$ cat src/rtl/foc_pkg.sv
// Shared types for the d/q PI scheduler: FSM state encoding and axis selection.
package foc_pkg;

  typedef enum logic [2:0] {
    IDLE = 3'd0,
    ERR  = 3'd1,
    PROP = 3'd2,
    INTG = 3'd3,
    SAT  = 3'd4,
    AW   = 3'd5,
    DONE = 3'd6
  } state_e;

  typedef enum logic {
    AXIS_D = 1'b0,
    AXIS_Q = 1'b1
  } axis_e;

  function automatic logic is_busy(input state_e s);
    return (s != IDLE) && (s != DONE);
  endfunction

endpackage

$ cat src/rtl/pi_shared_mult.sv
// Single signed multiplier time-shared between the proportional, integral and back-calculation products.
module pi_shared_mult #(
  parameter int A_W = 10,
  parameter int B_W = 24
) (
  input  logic signed [A_W-1:0]     a_i,
  input  logic signed [B_W-1:0]     b_i,
  output logic signed [A_W+B_W-1:0] p_o
);

  localparam int P_W = A_W + B_W;

  // Full-precision product; both operands sign-extended so the result never wraps
  always_comb begin
    p_o = P_W'(a_i) * P_W'(b_i);
  end

endmodule

$ cat src/rtl/foc_pi_scheduler.sv
// Sequential d/q PI current controller: one shared multiplier, 11-cycle step,
// saturating integrators with optional back-calculation anti-windup.
module foc_pi_scheduler
  import foc_pkg::*;
#(
  parameter int W           = 10,
  parameter int F           = 9,
  parameter int ANTI_WINDUP = 1
) (
  input  logic                clk,
  input  logic                nrst,
  input  logic                start,
  input  logic signed [W-1:0] id_ref,
  input  logic signed [W-1:0] iq_ref,
  input  logic signed [W-1:0] id_meas,
  input  logic signed [W-1:0] iq_meas,
  input  logic signed [W-1:0] kp,
  input  logic signed [W-1:0] ki,
  input  logic signed [W-1:0] kaw,
  input  logic signed [W-1:0] u_max,
  input  logic                int_hold,
  input  logic                int_clr,
  output logic signed [W-1:0] vd,
  output logic signed [W-1:0] vq,
  output logic                valid,
  output logic                busy,
  output logic                overrun
);

  localparam int IW = W + F + 2;
  localparam int EW = W + 1;
  // u_raw magnitude is bounded by 2^(2W+1); one spare bit keeps u_sat - u_raw exact
  localparam int UW = 2 * W + 3;
  localparam int DW = UW + 1;
  localparam int BW = (DW > IW) ? DW : IW;
  localparam int PW = W + BW;
  localparam int SW = PW + 2;
  localparam logic signed [IW-1:0] IMAX = {1'b0, {(IW-1){1'b1}}};
  localparam logic signed [IW-1:0] IMIN = {1'b1, {(IW-1){1'b0}}};

  function automatic logic signed [IW-1:0] sat_integ(input logic signed [SW-1:0] x);
    if (x > SW'(IMAX)) begin
      return IMAX;
    end else if (x < SW'(IMIN)) begin
      return IMIN;
    end else begin
      return IW'(x);
    end
  endfunction

  state_e state_q, state_d;
  axis_e  axis_q, axis_d;
  logic   ax_s, accept_s;

  logic signed [W-1:0]  ref_q [2];
  logic signed [W-1:0]  meas_q [2];
  logic signed [W-1:0]  kp_q, ki_q, kaw_q, umax_q;
  logic signed [EW-1:0] e_q;
  logic signed [PW-1:0] pp_q;
  logic signed [PW:0]   sum_q;
  logic signed [UW-1:0] u_raw_q, u_raw_s, umax_ext_s;
  logic signed [W-1:0]  u_sat_q, u_sat_s, res_d_q;
  logic signed [IW-1:0] integ_q [2];
  logic signed [IW-1:0] integ_d [2];
  logic signed [IW-1:0] integ_new_s;
  logic signed [SW-1:0] aw_s;
  logic signed [W-1:0]  mul_a_s;
  logic signed [BW-1:0] mul_b_s;
  logic signed [PW-1:0] mul_p_s;
  logic signed [W-1:0]  vd_q, vq_q;
  logic                 valid_q, busy_q, overrun_q;

  assign ax_s     = (axis_q == AXIS_Q);
  assign accept_s = start && ((state_q == IDLE) || (state_q == DONE));

  pi_shared_mult #(.A_W(W), .B_W(BW)) u_mult (
    .a_i (mul_a_s),
    .b_i (mul_b_s),
    .p_o (mul_p_s)
  );

  // FSM state and axis registers
  always_ff @(posedge clk or negedge nrst) begin
    if (!nrst) begin
      state_q <= IDLE;
      axis_q  <= AXIS_D;
    end else begin
      state_q <= state_d;
      axis_q  <= axis_d;
    end
  end

  // Next-state: five datapath states per axis, d before q
  always_comb begin
    state_d = state_q;
    axis_d  = axis_q;
    case (state_q)
      IDLE, DONE: begin
        if (start) begin
          state_d = ERR;
          axis_d  = AXIS_D;
        end else begin
          state_d = IDLE;
        end
      end
      ERR:  state_d = PROP;
      PROP: state_d = INTG;
      INTG: state_d = SAT;
      SAT:  state_d = AW;
      AW: begin
        if (axis_q == AXIS_D) begin
          state_d = ERR;
          axis_d  = AXIS_Q;
        end else begin
          state_d = DONE;
        end
      end
      default: begin
        state_d = IDLE;
        axis_d  = AXIS_D;
      end
    endcase
  end

  // Multiplier operand routing by state
  always_comb begin
    mul_a_s = '0;
    mul_b_s = '0;
    case (state_q)
      PROP: begin
        mul_a_s = kp_q;
        mul_b_s = BW'(e_q);
      end
      INTG: begin
        mul_a_s = ki_q;
        mul_b_s = BW'(integ_q[ax_s]);
      end
      AW: begin
        mul_a_s = kaw_q;
        mul_b_s = BW'(u_sat_q) - BW'(u_raw_q);
      end
      default: begin
        mul_a_s = '0;
        mul_b_s = '0;
      end
    endcase
  end

  // Output scaling and symmetric clamp; a non-positive limit forces zero
  always_comb begin
    u_raw_s    = UW'(sum_q >>> F);
    umax_ext_s = UW'(umax_q);
    if (umax_q[W-1] || (umax_q == '0)) begin
      u_sat_s = '0;
    end else if (u_raw_s > umax_ext_s) begin
      u_sat_s = umax_q;
    end else if (u_raw_s < -umax_ext_s) begin
      u_sat_s = -umax_q;
    end else begin
      u_sat_s = W'(u_raw_s);
    end
  end

  // Integrator update: clear beats the AW write, hold suppresses it
  always_comb begin
    if (ANTI_WINDUP != 0) begin
      aw_s = SW'(mul_p_s >>> F);
    end else begin
      aw_s = '0;
    end
    integ_new_s = sat_integ(SW'(integ_q[ax_s]) + SW'(e_q) + aw_s);
    integ_d[0]  = integ_q[0];
    integ_d[1]  = integ_q[1];
    if (int_clr) begin
      integ_d[0] = '0;
      integ_d[1] = '0;
    end else if ((state_q == AW) && !int_hold) begin
      integ_d[ax_s] = integ_new_s;
    end else begin
      integ_d[ax_s] = integ_q[ax_s];
    end
  end

  // Input snapshots and per-state datapath registers
  always_ff @(posedge clk or negedge nrst) begin
    if (!nrst) begin
      ref_q[0]   <= '0;
      ref_q[1]   <= '0;
      meas_q[0]  <= '0;
      meas_q[1]  <= '0;
      kp_q       <= '0;
      ki_q       <= '0;
      kaw_q      <= '0;
      umax_q     <= '0;
      e_q        <= '0;
      pp_q       <= '0;
      sum_q      <= '0;
      u_raw_q    <= '0;
      u_sat_q    <= '0;
      res_d_q    <= '0;
      integ_q[0] <= '0;
      integ_q[1] <= '0;
    end else begin
      integ_q[0] <= integ_d[0];
      integ_q[1] <= integ_d[1];
      if (accept_s) begin
        ref_q[0]  <= id_ref;
        ref_q[1]  <= iq_ref;
        meas_q[0] <= id_meas;
        meas_q[1] <= iq_meas;
        kp_q      <= kp;
        ki_q      <= ki;
        kaw_q     <= kaw;
        umax_q    <= u_max;
      end
      case (state_q)
        ERR:  e_q   <= EW'(ref_q[ax_s]) - EW'(meas_q[ax_s]);
        PROP: pp_q  <= mul_p_s;
        INTG: sum_q <= (PW+1)'(pp_q) + (PW+1)'(mul_p_s);
        SAT: begin
          u_raw_q <= u_raw_s;
          u_sat_q <= u_sat_s;
          if (axis_q == AXIS_D) begin
            res_d_q <= u_sat_s;
          end
        end
        default: begin
          e_q <= e_q;
        end
      endcase
    end
  end

  // Registered status and outputs; vd/vq change only on entry to DONE
  always_ff @(posedge clk or negedge nrst) begin
    if (!nrst) begin
      vd_q      <= '0;
      vq_q      <= '0;
      valid_q   <= 1'b0;
      busy_q    <= 1'b0;
      overrun_q <= 1'b0;
    end else begin
      valid_q   <= (state_d == DONE);
      busy_q    <= is_busy(state_d);
      overrun_q <= start && is_busy(state_q);
      if (state_d == DONE) begin
        vd_q <= res_d_q;
        vq_q <= u_sat_q;
      end
    end
  end

  assign vd      = vd_q;
  assign vq      = vq_q;
  assign valid   = valid_q;
  assign busy    = busy_q;
  assign overrun = overrun_q;

endmodule

$ cat config.mk
export PLATFORM = ihp-sg13g2
export DESIGN_NAME = foc_pi_scheduler
export DESIGN_NICKNAME = d
export VERILOG_FILES = /design/src/rtl/foc_pkg.sv /design/src/rtl/pi_shared_mult.sv /design/src/rtl/foc_pi_scheduler.sv
export SDC_FILE = /design/constraint.sdc
export NUM_CORES = 1
export LEC_CHECK = 0
export ABC_AREA = 1
export BUFFER_PORTS_ARGS = -buffer_cell sg13g2_buf_4
export CAP_MARGIN = 5
export CORE_UTILIZATION = 62
export CTS_BUF_LIST = sg13g2_buf_4 sg13g2_buf_8
export DETAILED_ROUTE_END_ITERATION = 10
export HOLD_SLACK_MARGIN = 0.1
export PLACE_DENSITY_LB_ADDON = 0.05
export RECOVER_POWER = 100
export SETUP_SLACK_MARGIN = 0.1
export SLEW_MARGIN = 25
export SYNTH_ARGS = -nofsm -noshare
export SYNTH_HDL_FRONTEND = slang
export SYNTH_HIERARCHICAL = 1
export SYNTH_SLANG_ARGS = --single-unit
$ cat constraint.sdc
create_clock -name clk -period 15 [get_ports clk]
set_input_delay 0.75 -clock clk [delete_from_list [all_inputs] [get_ports clk]]
set_output_delay 0.75 -clock clk [all_outputs]
set_load 0.005 [all_outputs]
==> metrics.md <==
| Metric | Value |
|---|---|
| Worst min-delay path class | `flip-flop to flip-flop` |
| Pin count of the biggest net entering global routing | `9` |
| Final count of hold timing violations | `0` |
| Most used cell along the critical path | `sg13g2_nand2_1` |
| Number of CTS-inserted buffers | `42` |
| H-tree lvl count | `3` |
| Pin slew with the least headroom to its limit | `between 800 and 900 ps` |
| Unrepaired setup endpoints after global routing | `no` |
| Capture instance of the worst register-to-register path | `integ_q[7]` |
| Sequential element share of the synthesized area | `a little over a quarter` |
| Post-synth top flop | `sg13g2_dfrbpq_1` |
| Leading cell type in the layout, fill and taps excluded | `sg13g2_nand2_1` |
| Io pins | `between 100 and 150` |
| Wire length reported by the detailed router | `91,800 um` |
| Final antenna-violating net count | `0` |
| Setup TNS | `0 ps` |
| Detailed-router iteration count before antenna repair | `5` |
| Fraction of final layout cells sized beyond drive strength 1 | `a little under a tenth` |
| Remaining max-slew budget at the tightest pin | `roughly two thirds` |
| Final estimated routing congestion in global placement | `~0.46` |
| Time the worst path needs with I/O delays and setup | `between 8000 and 9000 ps` |
| Cell count of the worst reg-to-reg path | `a little under 70` |
| FF+latch count, synth | `between 200 and 300` |
| Setup clock skew after layout | `between 15 and 20 ps` |
| Antenna Diode Count | `0` |
| Slowest stage cell on the critical path | `sg13g2_o21ai_1` |
| Clock root buffer | `sg13g2_buf_8` |
| Status | `complete, no violations` |
| Largest driver fanout on the critical path | `8` |
| DIE AREA | `between 90,000 and 100,000 um^2` |
| Setup-failing EPs final | `0` |
| Site Rows | `between 70 and 80` |
| All-Layer GR Usage | `between 10% and 20%` |
| Synthesized cell area | `roughly 48,000 um^2` |
| Area growth from synthesis to final layout | `3.69%` |
| Max-fanout violation count | `0` |
| Final HPWL DP | `approximately 77,000 um` |
| Vias in the first global route | `23,800` |
| Clk buf depth | `3` |
| Reg2Reg Launch Point | `u_sat_q[1]` |
| Logic depth of the worst path, buffers included | `68` |
| Residual DRC count | `0` |
| Worst EP arrival | `8630 ps` |
| Global-route wire length before repair | `between 100,000 and 150,000 um` |
| Cts hold-fix bufs | `0` |
| Count of nets after finishing | `4,175` |
| Via-to-Cell Ratio | `5.89` |
| End point of the critical path | `integ_q[7]` |
| Routed wire length per instance | `~22 um` |
| Count of unique library cells instantiated by Yosys | `37` |
| DRT Metal2 WL | `about 46,000 um` |
| Effective utilization at floorplan | `a little over three fifths` |
| Total gr overflow | `0` |
| Slack of the worst reg-to-reg path | `between 6000 and 7000 ps` |
| Height of the chip | `between 300 and 400 um` |
| Worst-Skew Late Latency | `300 ps` |
| Average size of a mapped cell | `12.2 um^2` |
| Required @ worst endpoint | `~15,000 ps` |
| Worst path bufs/invs | `4` |
| Wire length on Metal4 | `~4200 um` |
| Sink count of the clock tree | `258` |
| Total Metal3 wirelength after detailed routing | `41,000 um` |
| Top cell family by delay on the critical path | `simple AND/OR/NAND/NOR gates` |
| Post-cts resize count | `0` |
| Largest stage delay, worst path | `roughly 250 ps` |
| Max Transition Viols Final | `0` |
| Number of port buffers | `107` |
| Worst Setup End Kind | `flip-flop` |
| Number of antenna violations at the first check in global routing | `0` |
| Number of DRC markers after the initial detailed-route iteration | `roughly 1,400` |
| Worst-path clk slew | `around 40 ps` |
| Max capacitance violation total | `0` |
| Gate count of the mapped netlist | `approximately 3,900` |
| YS warnings | `4` |
| Crit. Startpoint | `u_sat_q[1]` |
| N_taps | `0` |
| Die X | `313 um` |
| Startpoint kind of the worst setup timing path | `flip-flop` |
| Peak clock frequency supported by timing | `roughly 0.12 GHz` |
| Most frequent cells in the layout | `sg13g2_nand2_1 (772), sg13g2_inv_1 (404), sg13g2_nor2_1 (339)` |
| Syn Nets | `around 4,000` |
| Period utilisation layout | `a little under three fifths` |
| Buffer count from post-CTS setup fixing | `0` |
| Core Footprint | `between 70,000 and 80,000 um^2` |
| Critical path class | `flip-flop to flip-flop` |
| Via count of the routed design | `approximately 24,000` |
| TritonCTS clock tree | `built` |
==> cell type report <==
cell class / count / area (um^2)
multi-input combinational: 3060 / 30500
fill: 4169 / 26900
clock buffer: 49 / 1160
timing repair buffer: 316 / 3060
clock inverter: 2 / 16.3
inverter: 412 / 2290
sequential: 258 / 12600
==> sequential cells by signal, indices dropped and copies added (netlist names), 11 cells and up <==
name     count
u_raw_q     23
integ_q     42
sum_q       23
e_q         11
pp_q        32
ref_q       20
meas_q      20
==> how the worst min path moves through the flow <==
stage	from	cells past startpoint	slack, ps	endpoint
after floorplan	integ_q[20]	2	270	integ_q[20]
after global placement	res_d_q[9]	2	280	res_d_q[9]
after detailed placement	res_d_q[4]	2	280	res_d_q[4]
after CTS	res_d_q[4]	2	290	res_d_q[4]
after global routing	integ_q[41]	2	310	integ_q[41]
final	res_d_q[4]	2	290	res_d_q[4]
==> cell families (layout without fill, tap and decap cells) <==
group / after synthesis / in the layout / share of synthesized area [%]
AOI/OAI and AO/OA: 589 / 589 / 11.9
xor gates and xnor gates: 561 / 561 / 17.0
and+or+nand+nor: 1817 / 1817 / 31.7
muxes: 93 / 93 / 3.53
DFF: 258 / 258 / 26.4
buffers and inverters: 607 / 779 / 9.44
==> cells in the mapped netlist (all sizes together), types with 26 or more instances <==
library cell | instances | share of area (%)
nand2 | 997 | 17
inv | 412 | 4.8
nor2 | 346 | 5.3
xnor2 | 292 | 8.9
a21oi | 287 | 5.5
xor2 | 269 | 8.2
dfrbpq | 258 | 26
o21ai | 199 | 3.8
buf | 194 | 4.6
nand2b | 139 | 2.7
nand3 | 129 | 2.4
mux2 | 93 | 3.5
nor2b | 86 | 1.6
and2 | 73 | 1.4
a21o | 68 | 1.8
a22oi | 30 | 0.68
nor3 | 26 | 0.49
==> metrics by stage <==
stage / utilization [%] / hold WS [ps] / cell area (um^2) / worst slack, ps / cells
CTS: 65.2 / 293 / 49900 / 7010 / 4097
global route: 64.8 / 308 / 49600 / 5560 / 4097
floorplan: - / 268 / 47900 / 8730 / 3925
detailed placement: 63.6 / 284 / 48700 / 7040 / 4046
global placement: 63.6 / 281 / 48700 / 7420 / 4046
finish: 64.8 / 291 / 49600 / 6550 / 4097
==> worst min-delay path, cell delays in order, from the launching register on <==
cell	delay (ps)
sg13g2_dfrbpq_1	180
sg13g2_nand2_1	40
sg13g2_o21ai_1	40
==> layer usage <==
layer	GRT usage, %	part of all wire, %	up-vias
Metal1	-	-	12800
Metal2	29.3	51	10700
Metal3	19.7	45	602
Metal4	0.411	4.6	6
Metal5	0	0.040	-
Power is left out: the tool's default activity adds up to more than one toggle a clock period on the data nets, which glitch-free logic cannot reach.
